`src/rtl/loader_pkg.sv`:
```
// rtl/loader_pkg.sv - shared types and frame constants for the UART program loader
package loader_pkg;

   typedef enum logic [2:0] {
      IDLE,
      LEN_LO,
      LEN_HI,
      DATA,
      CSUM,
      DONE,
      ERR
   } loader_state_t;

   typedef enum logic [1:0] {
      RX_IDLE,
      RX_START,
      RX_DATA,
      RX_STOP
   } rx_state_t;

   localparam logic [7:0] SYNC_BYTE_DEFAULT = 8'hA5;
   localparam int         LEN_BYTES         = 2;
   localparam int         WORD_BYTES        = 4;

endpackage

```
`src/rtl/uart_rx.sv`:
```
// rtl/uart_rx.sv - 8N1 UART receiver: 2-flop synchronizer, bit timer, mid-bit sampling
module uart_rx
   import loader_pkg::*;
#(
   parameter int CLK_FREQ = 100_000_000,
   parameter int BAUD     = 115200
) (
   input  logic       clk,
   input  logic       rst,
   input  logic       rx,
   output logic       byte_valid,
   output logic [7:0] byte_data,
   output logic       frame_err
);
   localparam int CLKS_PER_BIT = CLK_FREQ / BAUD;
   localparam int CNT_W        = $clog2(CLKS_PER_BIT + 1);
   localparam logic [CNT_W-1:0] FULL_CNT = CNT_W'(CLKS_PER_BIT - 1);
   localparam logic [CNT_W-1:0] HALF_CNT = CNT_W'(CLKS_PER_BIT / 2 - 1);

   rx_state_t        rstate, rstate_n;
   logic             rx_s1, rx_s2, rx_d;
   logic [CNT_W-1:0] cnt, cnt_n;
   logic [2:0]       bit_idx, bit_idx_n;
   logic [7:0]       shreg, shreg_n;
   logic             byte_valid_n, frame_err_n;

   always_ff @(posedge clk or negedge rst) begin
      if (!rst) begin
         rx_s1      <= 1'b1;
         rx_s2      <= 1'b1;
         rx_d       <= 1'b1;
         rstate     <= RX_IDLE;
         cnt        <= '0;
         bit_idx    <= '0;
         shreg      <= '0;
         byte_valid <= 1'b0;
         frame_err  <= 1'b0;
      end else begin
         rx_s1      <= rx;
         rx_s2      <= rx_s1;
         rx_d       <= rx_s2;
         rstate     <= rstate_n;
         cnt        <= cnt_n;
         bit_idx    <= bit_idx_n;
         shreg      <= shreg_n;
         byte_valid <= byte_valid_n;
         frame_err  <= frame_err_n;
      end
   end

   always_comb begin
      rstate_n     = rstate;
      cnt_n        = cnt + 1'b1;
      bit_idx_n    = bit_idx;
      shreg_n      = shreg;
      byte_valid_n = 1'b0;
      frame_err_n  = 1'b0;
      case (rstate)
         RX_IDLE: begin
            cnt_n = '0;
            if (rx_d && !rx_s2) rstate_n = RX_START;
         end
         // a start bit that is high again at half a bit time was only a glitch
         RX_START: if (cnt == HALF_CNT) begin
            cnt_n     = '0;
            bit_idx_n = '0;
            rstate_n  = rx_s2 ? RX_IDLE : RX_DATA;
         end
         RX_DATA: if (cnt == FULL_CNT) begin
            cnt_n     = '0;
            shreg_n   = {rx_s2, shreg[7:1]};
            bit_idx_n = bit_idx + 1'b1;
            if (bit_idx == 3'd7) rstate_n = RX_STOP;
         end
         RX_STOP: if (cnt == FULL_CNT) begin
            cnt_n        = '0;
            byte_valid_n = rx_s2;
            frame_err_n  = !rx_s2;
            rstate_n     = RX_IDLE;
         end
         default: rstate_n = RX_IDLE;
      endcase
   end

   assign byte_data = shreg;

endmodule

```
`src/rtl/uart_prog_loader.sv`:
```
// rtl/uart_prog_loader.sv - framed UART image loader driving imem writes and core hold; option LOADER_TIMEOUT_EN
module uart_prog_loader
   import loader_pkg::*;
#(
   parameter int         CLK_FREQ       = 100_000_000,
   parameter int         BAUD           = 115200,
   parameter int         ADDR_W         = 10,
`ifdef LOADER_TIMEOUT_EN
   parameter int         TIMEOUT_CYCLES = 1_000_000,
`endif
   parameter logic [7:0] SYNC_BYTE      = SYNC_BYTE_DEFAULT
) (
   input  logic              clk,
   input  logic              rst,
   input  logic              uart_rx,
   output logic              imem_we,
   output logic [ADDR_W-1:0] imem_addr,
   output logic [31:0]       imem_wdata,
   output logic              core_hold,
   output logic              load_done,
   output logic              load_err
);
   localparam int LEN_W = 8 * LEN_BYTES;
   localparam int IDX_W = $clog2(WORD_BYTES);
   localparam logic [IDX_W-1:0] LAST_IDX  = IDX_W'(WORD_BYTES - 1);
   localparam logic [LEN_W:0]   MAX_WORDS = {{LEN_W{1'b0}}, 1'b1} << ADDR_W;

   logic        byte_valid, frame_err;
   logic [7:0]  byte_data;

   loader_state_t     state, state_n;
   logic [7:0]        len_lo, len_lo_n;
   logic [LEN_W-1:0]  len, len_n, wcnt, wcnt_n;
   logic [IDX_W-1:0]  idx, idx_n;
   logic [31:0]       word, word_n, wdata_n;
   logic [7:0]        sum, sum_n;
   logic              we_n;
   logic [ADDR_W-1:0] addr_n;
   logic              active, tmo_hit;

   uart_rx #(.CLK_FREQ(CLK_FREQ), .BAUD(BAUD)) u_rx (
      .clk       (clk),
      .rst       (rst),
      .rx        (uart_rx),
      .byte_valid(byte_valid),
      .byte_data (byte_data),
      .frame_err (frame_err)
   );

   assign active    = (state == LEN_LO) || (state == LEN_HI) || (state == DATA) || (state == CSUM);
   assign core_hold = (state != DONE);
   assign load_done = (state == DONE);
   assign load_err  = (state == ERR);

`ifdef LOADER_TIMEOUT_EN
   localparam int TMO_W = $clog2(TIMEOUT_CYCLES + 1);
   logic [TMO_W-1:0] tmo_cnt;

   // counts cycles since the last byte, so it equals TIMEOUT_CYCLES-1 one cycle before expiry
   always_ff @(posedge clk or negedge rst) begin
      if (!rst)            tmo_cnt <= '0;
      else if (byte_valid) tmo_cnt <= TMO_W'(1);
      else if (active)     tmo_cnt <= tmo_cnt + 1'b1;
      else                 tmo_cnt <= '0;
   end

   assign tmo_hit = active && !byte_valid && (tmo_cnt == TMO_W'(TIMEOUT_CYCLES - 1));
`else
   assign tmo_hit = 1'b0;
`endif

   always_ff @(posedge clk or negedge rst) begin
      if (!rst) begin
         state      <= IDLE;
         len_lo     <= '0;
         len        <= '0;
         wcnt       <= '0;
         idx        <= '0;
         word       <= '0;
         sum        <= '0;
         imem_we    <= 1'b0;
         imem_addr  <= '0;
         imem_wdata <= '0;
      end else begin
         state      <= state_n;
         len_lo     <= len_lo_n;
         len        <= len_n;
         wcnt       <= wcnt_n;
         idx        <= idx_n;
         word       <= word_n;
         sum        <= sum_n;
         imem_we    <= we_n;
         imem_addr  <= addr_n;
         imem_wdata <= wdata_n;
      end
   end

   always_comb begin
      state_n  = state;
      len_lo_n = len_lo;
      len_n    = len;
      wcnt_n   = wcnt;
      idx_n    = idx;
      word_n   = word;
      sum_n    = sum;
      we_n     = 1'b0;
      addr_n   = imem_addr;
      wdata_n  = imem_wdata;
      case (state)
         IDLE: if (byte_valid && byte_data == SYNC_BYTE) state_n = LEN_LO;
         LEN_LO: if (byte_valid) begin
            len_lo_n = byte_data;
            state_n  = LEN_HI;
         end
         LEN_HI: if (byte_valid) begin
            len_n  = {byte_data, len_lo};
            addr_n = '0;
            wcnt_n = '0;
            idx_n  = '0;
            sum_n  = '0;
            if ({1'b0, len_n} > MAX_WORDS) state_n = ERR;
            else if (len_n == '0)          state_n = CSUM;
            else                           state_n = DATA;
         end
         DATA: begin
            if (byte_valid) begin
               word_n[{idx, 3'b000} +: 8] = byte_data;
               sum_n = sum + byte_data;
               idx_n = idx + 1'b1;
               if (idx == LAST_IDX) begin
                  we_n    = 1'b1;
                  wdata_n = word_n;
               end
            end
            // the address moves on only once the strobe for the current word has gone out
            if (imem_we) begin
               wcnt_n = wcnt + 1'b1;
               if (wcnt_n == len) begin
                  addr_n  = '0;
                  state_n = CSUM;
               end else begin
                  addr_n = imem_addr + 1'b1;
               end
            end
         end
         CSUM: if (byte_valid) state_n = (byte_data == sum) ? DONE : ERR;
         DONE, ERR: if (byte_valid && byte_data == SYNC_BYTE) state_n = LEN_LO;
         default: state_n = IDLE;
      endcase
      if (active && (frame_err || tmo_hit)) state_n = ERR;
   end

endmodule

```
`config.mk`:
```
export PLATFORM = ihp-sg13g2
export DESIGN_NAME = uart_prog_loader
export DESIGN_NICKNAME = d
export VERILOG_FILES = /design/src/rtl/loader_pkg.sv /design/src/rtl/uart_rx.sv /design/src/rtl/uart_prog_loader.sv
export SDC_FILE = /design/constraint.sdc
export NUM_CORES = 1
export LEC_CHECK = 0
export BUFFER_PORTS_ARGS = -buffer_cell sg13g2_buf_2
export CELL_PAD_IN_SITES_DETAIL_PLACEMENT = 1
export CELL_PAD_IN_SITES_GLOBAL_PLACEMENT = 2
export CORE_UTILIZATION = 42
export CTS_CLUSTER_SIZE = 7
export DETAILED_ROUTE_END_ITERATION = 16
export GPL_TIMING_DRIVEN = 1
export PLACE_DENSITY = 0.87
export SLEW_MARGIN = 15
export SYNTH_ARGS = -nofsm -noshare
export SYNTH_HDL_FRONTEND = slang
export SYNTH_HIERARCHICAL = 1
export SYNTH_SLANG_ARGS = --single-unit
```
`constraint.sdc`:
```
create_clock -name clk -period 2.35 [get_ports clk]
set_clock_uncertainty 0.05 [all_clocks]
set_input_delay 0.1175 -clock clk [delete_from_list [all_inputs] [get_ports clk]]
set_output_delay 0.1175 -clock clk [all_outputs]
set_load 0.02 [all_outputs]
```
# Yosys cells after proc, flatten, opt, wreduce, memory -nomap -nowiden
# Index checks and enable logic that the tools add are counted.
# totals
elab_cells	129
out_inout_bits	46
input_bits	3
regBits	156
# classes
n_mux	45
shift	2
n_lt_le_gt_ge	1
n_addsub	7
n_reduce_logical	24
n_eq_ne	31
# op_table
operator	n
10-bit two-way mux	5
3-bit two-way mux	11
32-bit bitwise mux	1
16-bit two-way mux	2
16-bit one-hot mux with 2 select lines	1
8-bit by 7-bit variable shift with 32-bit output (first input constant)	1
8-bit by 7-bit variable part select with 32-bit output	1
10-bit one-hot mux with 3 select lines	1
10-bit by 1-bit adder with 10-bit output (second input constant)	2
10-bit one-hot mux with 2 select lines	1
2-bit two-way mux	9
16-bit by 1-bit adder with 16-bit output (second input constant)	1
16-bit == test	1
16-bit by 11-bit greater-than comparator with 1-bit output (second input constant)	1
16-bit zero test	1
8-bit two-way mux	2
8-bit one-hot mux with 2 select lines	1
3-bit by 1-bit != test with 1-bit output (second input constant)	5
3-bit one-hot mux with 5 select lines	1
2-bit by 1-bit != test with 1-bit output (second input constant)	7
3-bit == test (second input constant)	4
3-bit AND reduction	4
10-bit == test (second input constant)	1
10-bit by 9-bit == test with 1-bit output (second input constant)	1
other kinds (28)	45

# Depth between registers and ports, before layout
# Gate-level depths: netlist of run 1.
# depth
depth_word	7
depth_mapped	13

# Cells and area by module
# The synthesis of run 1 kept the hierarchy.
# by_module_without_submodules
module	seq_area_each_um2	instances	cells_per_inst	area_per_inst_um2
uart_prog_loader	5878.7	1	633	11392.1
uart_rx	1371.7	1	114	2289.7

# Worst setup path before layout of run 1
# Ideal clock, no wire load.
# synth_timing
path_kind	reg2reg
from	register wcnt[4]
to	register imem_addr[9]
synth_period_minus_slack_ns	1.849
slack_ns	0.501
path_stages_with_launch	13
setup_time_ns	0.128
t_arrival_ns	1.671
path_buffers	3
cell_sequence	dfrbpq_1 buf_8 nand3_1 buf_1 nor4_1 mux2_1 nor3_1 a221oi_1 a21oi_2 nor2b_2 buf_8 nand4_1 o21ai_1
# synth_between
elab_chain_cells	5
# synth_lines
item	line_no	text
start: declaration	uart_prog_loader.sv:33	logic [LEN_W-1:0] len, len_n, wcnt, wcnt_n;
start signal: assignment	uart_prog_loader.sv:88	wcnt <= wcnt_n;
16-bit by 1-bit adder with 16-bit output	uart_prog_loader.sv:137	wcnt_n = wcnt + 1'b1;
16-bit == test	uart_prog_loader.sv:138	if (wcnt_n == len) begin
10-bit two-way mux	uart_prog_loader.sv:138	
10-bit two-way mux	uart_prog_loader.sv:136	if (imem_we) begin
10-bit one-hot mux with 2 select lines	uart_prog_loader.sv:109	case (state)
end signal: assignment	uart_prog_loader.sv:93	imem_addr <= addr_n;
end: declaration	uart_prog_loader.sv:17	output logic [ADDR_W-1:0] imem_addr,
# No other way between the ends. The select of a mux whose other input is x is not followed.
# A chain may end at the register's enable or synchronous reset.

# Worst setup path in the final report of run 1
# layout_timing
from	register wcnt[4]
to	register state[2]
# layout_between
elab_chain_cells	4
# layout_lines
item	line_no	text
16-bit by 1-bit adder with 16-bit output	uart_prog_loader.sv:137	
16-bit == test	uart_prog_loader.sv:138	
3-bit by 1-bit != test with 1-bit output (no line)	-	
6-bit AND reduction (no line)	-	
end signal: assignment	uart_prog_loader.sv:85	state <= state_n;
end: declaration	uart_prog_loader.sv:31	loader_state_t state, state_n;
# No other way between the ends.

==> run_results.csv, run 1 <==
group,metric,value,unit
die,initial_core_util,42.8,%
drt,maxUsedRoutingLayer,"Metal5",
drt,route.detailed.wl_per_inst,31.0,um
worst_setup_path,cpMostUsedCell,"sg13g2_o21ai_1",
drt,via_per_inst,6.69,
power_and_ir_drop,pwr_density_cell,415,mW/mm2
finish,area_growth_syn_to_layout,15.2,%
clock_tree,clock_tree.buffer_depth,3,
logic_synthesis,synth_instances,747,
logic_synthesis,post_synth_main_area_contributors,"sg13g2_dfrbpq_1 53%, sg13g2_mux2_1 12%, sg13g2_o21ai_1 3.8%, sg13g2_xnor2_1 2.7%, sg13g2_nor2_1 2.5%",
place,buffer_ports.inserted,48,
drt,ant_nets,0,
logic_synthesis,synth_top_flop_cell,"sg13g2_dfrbpq_1",
finish,nets,865,
logic_synthesis,synthDominantAreaCellType,"sg13g2_dfrbpq_1",
finish,fin_util,49.3,%
power_and_ir_drop,ir_worst_vdd,4880,uV
clock_tree,clock_tree_from_tritoncts,"done",
power_and_ir_drop,combinationalPowerShare,1.6,%
logic_synthesis,ys_seq_area_share,53.0,%
drt,drt-metal2-wl,15.7,mm
place,place_hpwl,19.8,mm
power_and_ir_drop,pwr-share-seq,53.4,%
logic_synthesis,synthesis.yosys.warnings,4,
die,taps,0,
timing,setup_viol_count_final,0,
flow_run,max-cap-violations,0,
clock_tree,clkTransAtPathRegs,0.03,ns
clock_tree,clkSinkCount,148,
logic_synthesis,synth.top_cell.area_share,53.0,%
status,status,"finished, violations left",
finish,most-common-layout-cells,"148 x sg13g2_dfrbpq_1, 93 x sg13g2_mux2_1, 65 x sg13g2_buf_1",
worst_setup_path,path_class,"flip-flop to flip-flop",
timing,max_clock_freq,464,MHz
clock_tree,worstSkewPairLatency,0.37,ns
drt,drtIter0Drc,311,
worst_setup_path,timing.critical_path.to_type,"flip-flop",
drt,routed-wl-metal4,482,um
timing,worst_rel_slew_slack,79.2,%
status,violated_checks,"max-fanout violations",
clock_tree,cts-htree-levels,5,
global_route,grt_remaining_overflow,0,
worst_setup_path,critical_path.slowest_cell,"sg13g2_or4_1",
worst_setup_path,crit_buf_inv,0,
global_route,grt_antenna_before_repair,0,
clock_tree,numCtsBuffers,49,
timing,grt_setup_unrepaired,"false",
hold_path,hold_path_class,"flip-flop to flip-flop",
die,boundaryPins,49,
logic_synthesis,total_standard_cell_area_after_synthesis,0.0137,mm2
place,gp_congestion,0.462,
worst_setup_path,worst_setup_path_start_kind,"flip-flop",
clock_tree,cts-root-buf,"sg13g2_buf_8",
global_route,grtUsageTotal,7.92,%
timing,timing_worst_slew_pin_value,0.523,ns
power_and_ir_drop,internal_pwr_total,5.53,mW
finish,layout_commonest_cell,"sg13g2_dfrbpq_1",
die,fp.dieArea,0.0464,mm2
timing,maxSlewViolCount,0,
finish,layout-drive-gt1-share,12.6,%
finish,diodes,0,
die,std_cell_rows,47,
timing,timing.final.hold_violations,0,
global_route,global_route_wire_length_before_repair,43.3,mm
drt,dr.pass1.iters,4,
power_and_ir_drop,switchingPower,1.01,mW
finish,final.fill_count,2048,
worst_setup_path,worst_ep_required_time,2.54,ns
die,die-width,215,um
drt,wl_metal3,10.8,mm
logic_synthesis,netlist-cell-type-count,35,
worst_setup_path,critPathTopFamily,"simple AND/OR/NAND/NOR gates",
power_and_ir_drop,clock_power_share,45.0,%
logic_synthesis,synth.ff_latch_count,148,
global_route,grt_max_degree,17,
power_and_ir_drop,swShare,15.4,%
drt,routed_wl,27.1,mm
timing,max_fanout_violation_count,1,
drt,drcViolationCount,0,
worst_setup_path,arrival,2.35,ns
worst_setup_path,critical_path.cell_chain,"nand3_1 -> nor3_2 -> and3_2 -> mux2_1 -> or4_1 -> o21ai_1 -> nand2_1 -> o21ai_1 -> nand2b_1",
timing,period_minus_slack,2.16,ns
logic_synthesis,postSynthNetCount,750,
timing,fin_tns_setup,0,ns
die,core-area,0.0320,mm2
timing,final.period_utilization,91.8,%
worst_setup_path,timing.critical_path.slowest_cell_delay,0.28,ns
logic_synthesis,syn-mean-instance-area,18.3,um2
power_and_ir_drop,leakagePower,1030,nW
drt,via_count,5831,
global_route,grt_pass1_vias,6247,
worst_setup_path,crit_path_max_fanout,7,
die,die_y,215,um
## Yosys cell counts, types with 4 or more instances
cell type / number
sg13g2_buf_1: 45
sg13g2_nand2_1: 40
sg13g2_a221oi_1: 4
sg13g2_or3_1: 4
sg13g2_xor2_1: 13
sg13g2_nand3_1: 25
sg13g2_and2_1: 19
sg13g2_a21oi_1: 32
sg13g2_o21ai_1: 57
sg13g2_nand2b_1: 20
sg13g2_nand4_1: 12
sg13g2_nor2_1: 48
sg13g2_a21o_1: 12
sg13g2_dfrbpq_1: 148
sg13g2_nor3_1: 29
sg13g2_a22oi_1: 16
sg13g2_nor2b_1: 11
sg13g2_inv_1: 42
sg13g2_and3_1: 5
sg13g2_nand3b_1: 7
sg13g2_buf_8: 4
sg13g2_mux2_1: 93
sg13g2_or2_1: 5
sg13g2_xnor2_1: 25
sg13g2_and4_1: 5
sg13g2_nor2_2: 4
sg13g2_nor4_1: 9
## path summary, 6_finish.rpt
kind | from | endpoint | slack [ns] | cells after the start
worst max register to register | wcnt[4] | state[2] | 0.19 | 9
worst min-delay path | u_rx/rx_s1 | u_rx/rx_s2 | 0.14 | 0
worst min register to register | u_rx/rx_s1 | u_rx/rx_s2 | 0.14 | 0
max in group asynchronous | rst | len[9] | 1.17 | 5
min in group asynchronous | rst | imem_wdata[31] | 0.31 | 2
worst max-delay path | wcnt[4] | state[2] | 0.19 | 9
## metrics by stage
| step | hold WS [ns] | power [mW] | cell area [um2] | setup WS [ns] | instances |
|---|---|---|---|---|---|
| finish | 0.143 | 6.54 | 15800 | 0.193 | 872 |
| global route | 0.146 | 6.72 | 15800 | 0.0316 | 872 |
| CTS | 0.143 | 6.56 | 15800 | 0.139 | 872 |
| detailed placement | 0.135 | 3.62 | 14200 | 0.178 | 809 |
| global placement | 0.137 | 3.61 | 14200 | 0.246 | 809 |
| floorplan | 0.118 | 3.56 | 13700 | 0.501 | 747 |
## kinds of logic (layout without fill, tap and decap cells)
kind of cell / after synthesis / count (layout) / synth area share [%]
compound gates: 122 / 122 / 8.81
simple gates: 251 / 251 / 16.8
buf+inv: 95 / 220 / 5.05
mux: 93 / 93 / 12.3
xor+xnor: 38 / 38 / 4.03
flops: 148 / 148 / 53.0
## metal layers
| layer | GRT usage (%) | vias up |
|---|---|---|
| Metal5 | 0 | - |
| Metal4 | 0.276 | 2 |
| Metal3 | 11.5 | 84 |
| Metal2 | 20.9 | 2797 |
| Metal1 | - | 2948 |
## registers in the layout (all words and copies together), names as in the netlist, 2 cells and up
signal / cells
imem_addr: 10
word: 24
idx: 2
u_rx/byte_data: 8
sum: 8
len_lo: 8
u_rx/rstate: 2
u_rx/bit_idx: 3
imem_wdata: 32
u_rx/cnt: 10
state: 3
wcnt: 16
len: 16
## power groups by stage
stage | sequential (mW) | combinational [mW] | clock, mW
finish | 3.49 | 0.107 | 2.94
global route | 3.49 | 0.121 | 3.10
CTS | 3.49 | 0.108 | 2.96
detailed placement | 3.52 | 0.105 | 0
global placement | 3.51 | 0.0981 | 0
floorplan | 3.51 | 0.0504 | 0
## layout make-up
type,count,area (um2),area share (%)
inverters,42,229,1.45
flip-flops and latches,148,7250,46.0
repair buffers,117,963,6.11
clock inverters,12,65.3,0.414
clock buffers,49,1500,9.54
multi-input cells,504,5750,36.5
## timing repair
item,4_1_cts,5_1_grt
hold buffers,2,0
setup endpoints to repair,0,1
endpoints found under the hold margin,2,0
resized for setup,0,1
setup buffers,0,0
Power figures use the tool's default switching activity.
==> run 2: changes to the inputs <==
- ABC_AREA: default -> 1
- CORE_UTILIZATION: 42 -> 40
- PLACE_DENSITY: 0.87 -> 0.86
==> run 2 against run 1 <==
Against the previous run:
- the flow still finishes with violations (max-fanout violations)
- worst hold slack got worse by 0.00090 ns
- setup slack better by 0.025 ns
- non-clock buffer count grew 13
- maximum frequency grew 1.2%
- critical path type unchanged
- critical endpoint is now imem_addr[5]
- largest power group unchanged
==> run_results.csv, run 2 <==
group,metric,value,unit
worst_setup_path,arrival,2.33,ns
die,die_y,216,um
worst_setup_path,critical_path.reg2reg.endpoint,"imem_addr[5]",
finish,instances_no_fill,985,
worst_setup_path,crit_path_max_fanout,8,
finish,regMostFlops,"imem_wdata",
finish,fin_util,48.1,%
timing,setup_viol_count_final,0,
clock_tree,cts-htree-levels,5,
die,initial_core_util,40.9,%
logic_synthesis,synth_comb_area_leader,"simple AND/OR/NAND/NOR gates",
clock_tree,clkTransAtPathRegs,0.03,ns
die,boundaryPins,49,
drt,dr.pass1.iters,4,
clock_tree,cts-root-buf,"sg13g2_buf_8",
place,place_hpwl,18.1,mm
status,status,"finished, violations left",
worst_setup_path,timing.reg2reg.worst_path_depth,13,
power_and_ir_drop,leakagePower,1040,nW
place,buffer_ports.inserted,48,
place,gp_congestion,0.479,
drt,drt-metal2-wl,13.2,mm
logic_synthesis,synth_top_flop_cell,"sg13g2_dfrbpq_1",
power_and_ir_drop,finalPower,6.60,mW
clock_tree,worstSkewPairLatency,0.37,ns
logic_synthesis,ys_seq_area_share,55.1,%
hold_path,worst_hold_path.endpoint,"u_rx/rx_s2",
worst_setup_path,path_class,"flip-flop to flip-flop",
finish,layout_commonest_cell,"sg13g2_nand2_1",
flow_run,max-cap-violations,0,
logic_synthesis,synth.top_cells.by_count,"172 x sg13g2_nand2_1, 148 x sg13g2_dfrbpq_1, 120 x sg13g2_o21ai_1, 113 x sg13g2_inv_1, 55 x sg13g2_nor2_1",
clock_tree,clock_tree_from_tritoncts,"done",
worst_setup_path,timing.critical_path.to_type,"flip-flop",
drt,via_per_inst,5.82,
logic_synthesis,synth.top_cell.area_share,55.1,%
clock_tree,clkSinkCount,148,
power_and_ir_drop,pwr_density_cell,427,mW/mm2
place,numPlacedInstances,918,
logic_synthesis,synth-compound-area-share,10.5,%
die,std_cell_rows,47,
timing,timing_worst_slew_pin_value,0.332,ns
worst_setup_path,worst_setup_path_start_kind,"flip-flop",
timing,maxSlewViolCount,0,
timing,max_clock_freq,469,MHz
drt,maxUsedRoutingLayer,"Metal4",
timing,grt_setup_unrepaired,"false",
drt,wl_metal3,10.6,mm
global_route,global_route_wire_length_before_repair,38.9,mm
die,core-area,0.0321,mm2
drt,routed_wl,24.1,mm
finish,largest_register_ffs,32,
timing,worst_rel_slew_slack,86.8,%
drt,via_count,5735,
finish,area_growth_syn_to_layout,17.5,%
logic_synthesis,synth_simple_gate_area_share,19.8,%
global_route,grt_remaining_overflow,0,
global_route,grt_antenna_before_repair,0,
hold_path,min-delay-start,"u_rx/rx_s1",
logic_synthesis,yosys-mux-area-fraction,4.00,%
drt,route.detailed.wl_per_inst,24.5,um
global_route,grtUsageTotal,7.02,%
global_route,grt_pass1_vias,6173,
logic_synthesis,synthDominantAreaCellType,"sg13g2_dfrbpq_1",
die,die-width,216,um
finish,most-common-layout-cells,"171 x sg13g2_nand2_1, 148 x sg13g2_dfrbpq_1, 125 x sg13g2_inv_1",
logic_synthesis,synth.ff_latch_count,148,
status,violated_checks,"max-fanout violations",
power_and_ir_drop,ir_worst_vdd,6860,uV
logic_synthesis,postSynthNetCount,833,
finish,layout-drive-gt1-share,12.1,%
timing,hold_ws,0.143,ns
finish,reg.largest.list,"imem_wdata x32, word x24",
logic_synthesis,synthMostInstantiatedCell,"sg13g2_nand2_1",
worst_setup_path,timing.critical_path.slowest_cell_delay,0.21,ns
worst_setup_path,worst-r2r-setup-slack,0.22,ns
logic_synthesis,post_synth_xor_area_fraction,3.20,%
logic_synthesis,post_synth_main_area_contributors,"sg13g2_dfrbpq_1 55%, sg13g2_nand2_1 9.5%, sg13g2_o21ai_1 8.3%, sg13g2_inv_1 4.7%, sg13g2_mux2_1 4.0%",
logic_synthesis,synthesis.yosys.warnings,4,
logic_synthesis,netlist-cell-type-count,31,
die,taps,0,
drt,drcViolationCount,0,
finish,diodes,0,
worst_setup_path,r2r-start,"wcnt[2]",
worst_setup_path,critical_path.cell_chain,"nand3_1 -> nor3_2 -> nand4_1 -> nor3_2 -> nand3_1 -> nor3_2 -> xnor2_1 -> xor2_1 -> nand3_1 -> buf_4 -> a21oi_2 -> buf_2 -> nor3_1",
worst_setup_path,critical_path.slowest_cell,"sg13g2_dfrbpq_1",
hold_path,hold_path_class,"flip-flop to flip-flop",
logic_synthesis,syn-mean-instance-area,15.9,um2
drt,routed-wl-metal4,321,um
global_route,grt_max_degree,17,
timing,period_minus_slack,2.13,ns
drt,drtIter0Drc,206,
timing,final.period_utilization,90.7,%
hold_path,worstHoldPathCells,0,
die,fp.dieArea,0.0468,mm2
clock_tree,numCtsBuffers,49,
logic_synthesis,total_standard_cell_area_after_synthesis,0.0132,mm2
timing,fin_tns_setup,0,ns
drt,ant_nets,0,
clock_tree,clock_tree.buffer_depth,3,
timing,timing.final.hold_violations,0,
finish,nets,978,
logic_synthesis,synth_instances,830,
timing,max_fanout_violation_count,1,
worst_setup_path,worst_ep_required_time,2.55,ns
[run 2: cell families (layout without fill, tap and decap cells)]
kind of cell / count (synthesis) / count (layout)
flip-flops: 148 / 148
AO/OA/AOI/OAI: 151 / 151
multiplexers: 29 / 29
buffers and inverters: 150 / 305
XOR/XNOR: 29 / 29
AND/OR/NAND/NOR: 323 / 323
[run 2: worst max-delay path by stage]
stage	start	to	slack (ns)	depth (start not counted)
final	wcnt[2]	imem_addr[5]	0.22	13
after global routing	wcnt[2]	imem_addr[6]	0.01	15
after CTS	wcnt[2]	state[0]	0.06	15
after detailed placement	wcnt[2]	imem_addr[8]	0.08	12
after global placement	wcnt[2]	imem_addr[7]	0.20	14
after floorplan	wcnt[0]	state[1]	0.37	17
[run 2: what timing repair did]
item,in CTS,in global routing
hold buffers,2,0
endpoints found under the setup margin,0,11
hold endpoints to repair,2,0
resized for setup,0,2
setup buffers,0,4
[run 2: routing by layer]
layer | track usage [%] | vias to the layer above
Metal4 | 0.0653 | 0
Metal2 | 17.4 | 2573
Metal3 | 11.2 | 68
Metal5 | 0 | -
Metal1 | - | 3094
[run 2: critical path, delay by kind of cell, from the launching register on]
kind / cells / cell delay [ns]
xor+xnor: 2 / 0.30
flops: 1 / 0.21
buf+inv: 2 / 0.25
compound gates: 1 / 0.07
simple gates: 8 / 1.14
[run 2: power breakdown]
| group | internal [mW] | switching (mW) |
|---|---|---|
| combinational | 0.0588 | 0.126 |
| sequential | 3.47 | 0.0292 |
| clock | 2.03 | 0.880 |
[run 2: layout make-up]
cell class / instances / area [um2]
clock buffer: 49 / 1500
clock inverter: 12 / 65.3
fill: 2187 / 16700
inverter: 114 / 622
multi-input combinational: 532 / 4950
sequential: 148 / 7250
timing repair buffer: 130 / 1070
[run 2: per-stage QoR]
stage	worst slack, ns	instance area (um2)
finish	0.218	15500
global route	0.0146	15500
CTS	0.0615	15400
detailed placement	0.0840	13800
global placement	0.198	13800
floorplan	0.372	13200
==> run 3: changes to the inputs <==
- CORE_UTILIZATION: 40 -> 41
- CTS_BUF_LIST: default -> sg13g2_buf_4 sg13g2_buf_8
- PLACE_DENSITY: 0.86 -> 0.88
==> run 3 against run 2 <==
Against the previous run:
- the flow still finishes with violations (max-fanout violations)
- first-iteration DRC count up 17%
- setup slack worse by 0.064 ns
- routed wire length up 1.7%
- die area down 2.0%
- critical path type unchanged
- largest power group unchanged
==> run_results.csv, run 3 (synthesis gave the netlist of run 2 again) <==
group,metric,value,unit
worst_setup_path,timing.critical_path.to_type,"flip-flop",
clock_tree,numCtsBuffers,49,
clock_tree,clkTransAtPathRegs,0.03,ns
timing,max_fanout_violation_count,1,
drt,via_per_inst,5.94,
worst_setup_path,path_class,"flip-flop to flip-flop",
status,status,"finished, violations left",
die,die-width,214,um
die,core-area,0.0317,mm2
power_and_ir_drop,switchingPower,0.967,mW
finish,most-common-layout-cells,"172 x sg13g2_nand2_1, 147 x sg13g2_dfrbpq_1, 125 x sg13g2_inv_1",
timing,setup_viol_count_final,0,
finish,layout_commonest_cell,"sg13g2_nand2_1",
power_and_ir_drop,finalPower,6.04,mW
global_route,grtUsagemetal3,11.8,%
finish,regMostFlops,"imem_wdata",
die,taps,0,
global_route,grt_use_metal4,0,%
drt,routed_wl,24.5,mm
worst_setup_path,worst-r2r-setup-slack,0.15,ns
global_route,grt_remaining_overflow,0,
worst_setup_path,worst_ep_required_time,2.49,ns
place,gp_congestion,0.467,
global_route,grtUsageTotal,7.37,%
finish,final.fill_count,2163,
finish,finish.instance_area,0.0151,mm2
power_and_ir_drop,pwr-share-seq,58.0,%
status,violated_checks,"max-fanout violations",
finish,layout-drive-gt1-share,12.3,%
worst_setup_path,timing.reg2reg.worst_path_depth,19,
power_and_ir_drop,ir_worst_vdd,3810,uV
clock_tree,clkSinkCount,148,
global_route,grt.metal2_usage,18.3,%
clock_tree,cts-htree-levels,5,
global_route,busiest_layer,"Metal2",
power_and_ir_drop,internal_pwr_total,5.07,mW
drt,route.detailed.wl_per_inst,25.0,um
worst_setup_path,critical_path.reg2reg.endpoint,"state[0]",
die,fp.dieArea,0.0459,mm2
finish,largest_register_ffs,32,
global_route,grt_max_degree,17,
power_and_ir_drop,pwr_density_cell,401,mW/mm2
global_route,grt_pass1_vias,6263,
place,buffer_ports.inserted,48,
worst_setup_path,arrival,2.33,ns
timing,timing_worst_slew_pin_value,0.270,ns
drt,via_count,5825,
drt,dr.pass1.iters,4,
clock_tree,clock_tree_from_tritoncts,"done",
timing,worst_rel_slew_slack,89.2,%
die,std_cell_rows,47,
drt,ant_nets,0,
die,die_y,214,um
power_and_ir_drop,leakagePower,1030,nW
timing,hold_ws,0.131,ns
timing,final.period_utilization,93.4,%
die,boundaryPins,49,
place,worst_setup_slack_post_dpl,0.102,ns
finish,area_growth_syn_to_layout,14.6,%
drt,drtIter0Drc,240,
place,placement.cell_area,0.0138,mm2
finish,diodes,0,
timing,period_minus_slack,2.20,ns
drt,drcViolationCount,0,
finish,reg.largest.list,"imem_wdata x32, word x24",
global_route,global_route_wire_length_before_repair,39.4,mm
clock_tree,cts-root-buf,"sg13g2_buf_8",
hold_path,hold_path_class,"input pin to async pin",
flow_run,max-cap-violations,0,
worst_setup_path,worst_setup_path_start_kind,"flip-flop",
place,place_hpwl,17.8,mm
power_and_ir_drop,combinationalPowerShare,3.0,%
power_and_ir_drop,clock_power_share,39.0,%
worst_setup_path,crit_path_max_fanout,4,
timing,timing.final.ws_setup,0.154,ns
timing,timing.final.hold_violations,0,
die,initial_core_util,41.5,%
timing,maxSlewViolCount,0,
global_route,grt_antenna_before_repair,0,
power_and_ir_drop,swShare,16.0,%
clock_tree,clock_tree.buffer_depth,3,
worst_setup_path,r2r-start,"wcnt[2]",
clock_tree,worstSkewPairLatency,0.31,ns
finish,nets,974,
timing,max_clock_freq,455,MHz
[run 3: worst max-delay path, stage by stage (launching register included)]
cell and delay, ns:
sg13g2_dfrbpq_1 0.21, sg13g2_nand3_1 0.16, sg13g2_nor3_2 0.15, sg13g2_nand4_1 0.19
sg13g2_nor3_2 0.18, sg13g2_nand3_1 0.13, sg13g2_buf_4 0.11, sg13g2_nor3_2 0.12
sg13g2_nand3_1 0.14, sg13g2_nand2_2 0.07, sg13g2_nand2_2 0.04, sg13g2_nand2_1 0.03
sg13g2_nand3_1 0.09, sg13g2_buf_4 0.10, sg13g2_nand2_2 0.03, sg13g2_nand2_2 0.05
sg13g2_nand2_2 0.05, sg13g2_nand2_2 0.07, sg13g2_nand2_1 0.05, sg13g2_nand2_1 0.04
[run 3: layer usage]
metal	wire length, um	vias up
Metal5	0	-
Metal3	10700	57
Metal1	-	3081
Metal4	316	0
Metal2	13500	2687
[run 3: worst max path at each step]
stage,startpoint,end,slack (ns),cells past startpoint
floorplan,wcnt[0],state[1],0.37,17
global placement,wcnt[1],imem_addr[6],0.17,12
detailed placement,wcnt[1],state[2],0.10,18
CTS,wcnt[1],imem_addr[3],0.06,12
global route,wcnt[2],state[0],-0.08,19
finish,wcnt[2],state[0],0.15,19
[run 3: power groups by stage]
stage	Combinational, mW	Clock [mW]	Sequential [mW]
after floorplan	0.111	0	3.52
after global placement	0.180	0	3.53
after detailed placement	0.182	0	3.53
after CTS	0.184	2.39	3.50
after global routing	0.212	2.51	3.51
final	0.182	2.35	3.50
[run 3: what timing repair did]
| action | 4_1_cts | 5_1_grt |
|---|---|---|
| endpoints found under the hold margin | 1 | 0 |
| setup buffers | 0 | 6 |
| gates resized for setup | 0 | 4 |
| hold buffers | 1 | 0 |
| setup endpoints to repair | 0 | 11 |
[run 3: cell type report]
| type | instances | area [um2] | area share [%] |
|---|---|---|---|
| Clock inverter | 12 | 65.3 | 0.433 |
| Inverter | 114 | 622 | 4.13 |
| Multi-Input combinational cell | 532 | 4940 | 32.8 |
| Timing Repair Buffer | 126 | 1040 | 6.87 |
| Sequential cell | 148 | 7250 | 48.1 |
| Clock buffer | 49 | 1160 | 7.67 |
[run 3: per-stage QoR]
stage	util (%)	std cells	TNS (ns)
2_1_floorplan	-	830	0
3_3_place_gp	43.4	913	0
3_5_place_dp	43.4	913	0
4_1_cts	47.3	975	0
5_1_grt	47.5	981	-0.315
6_report	47.5	981	0
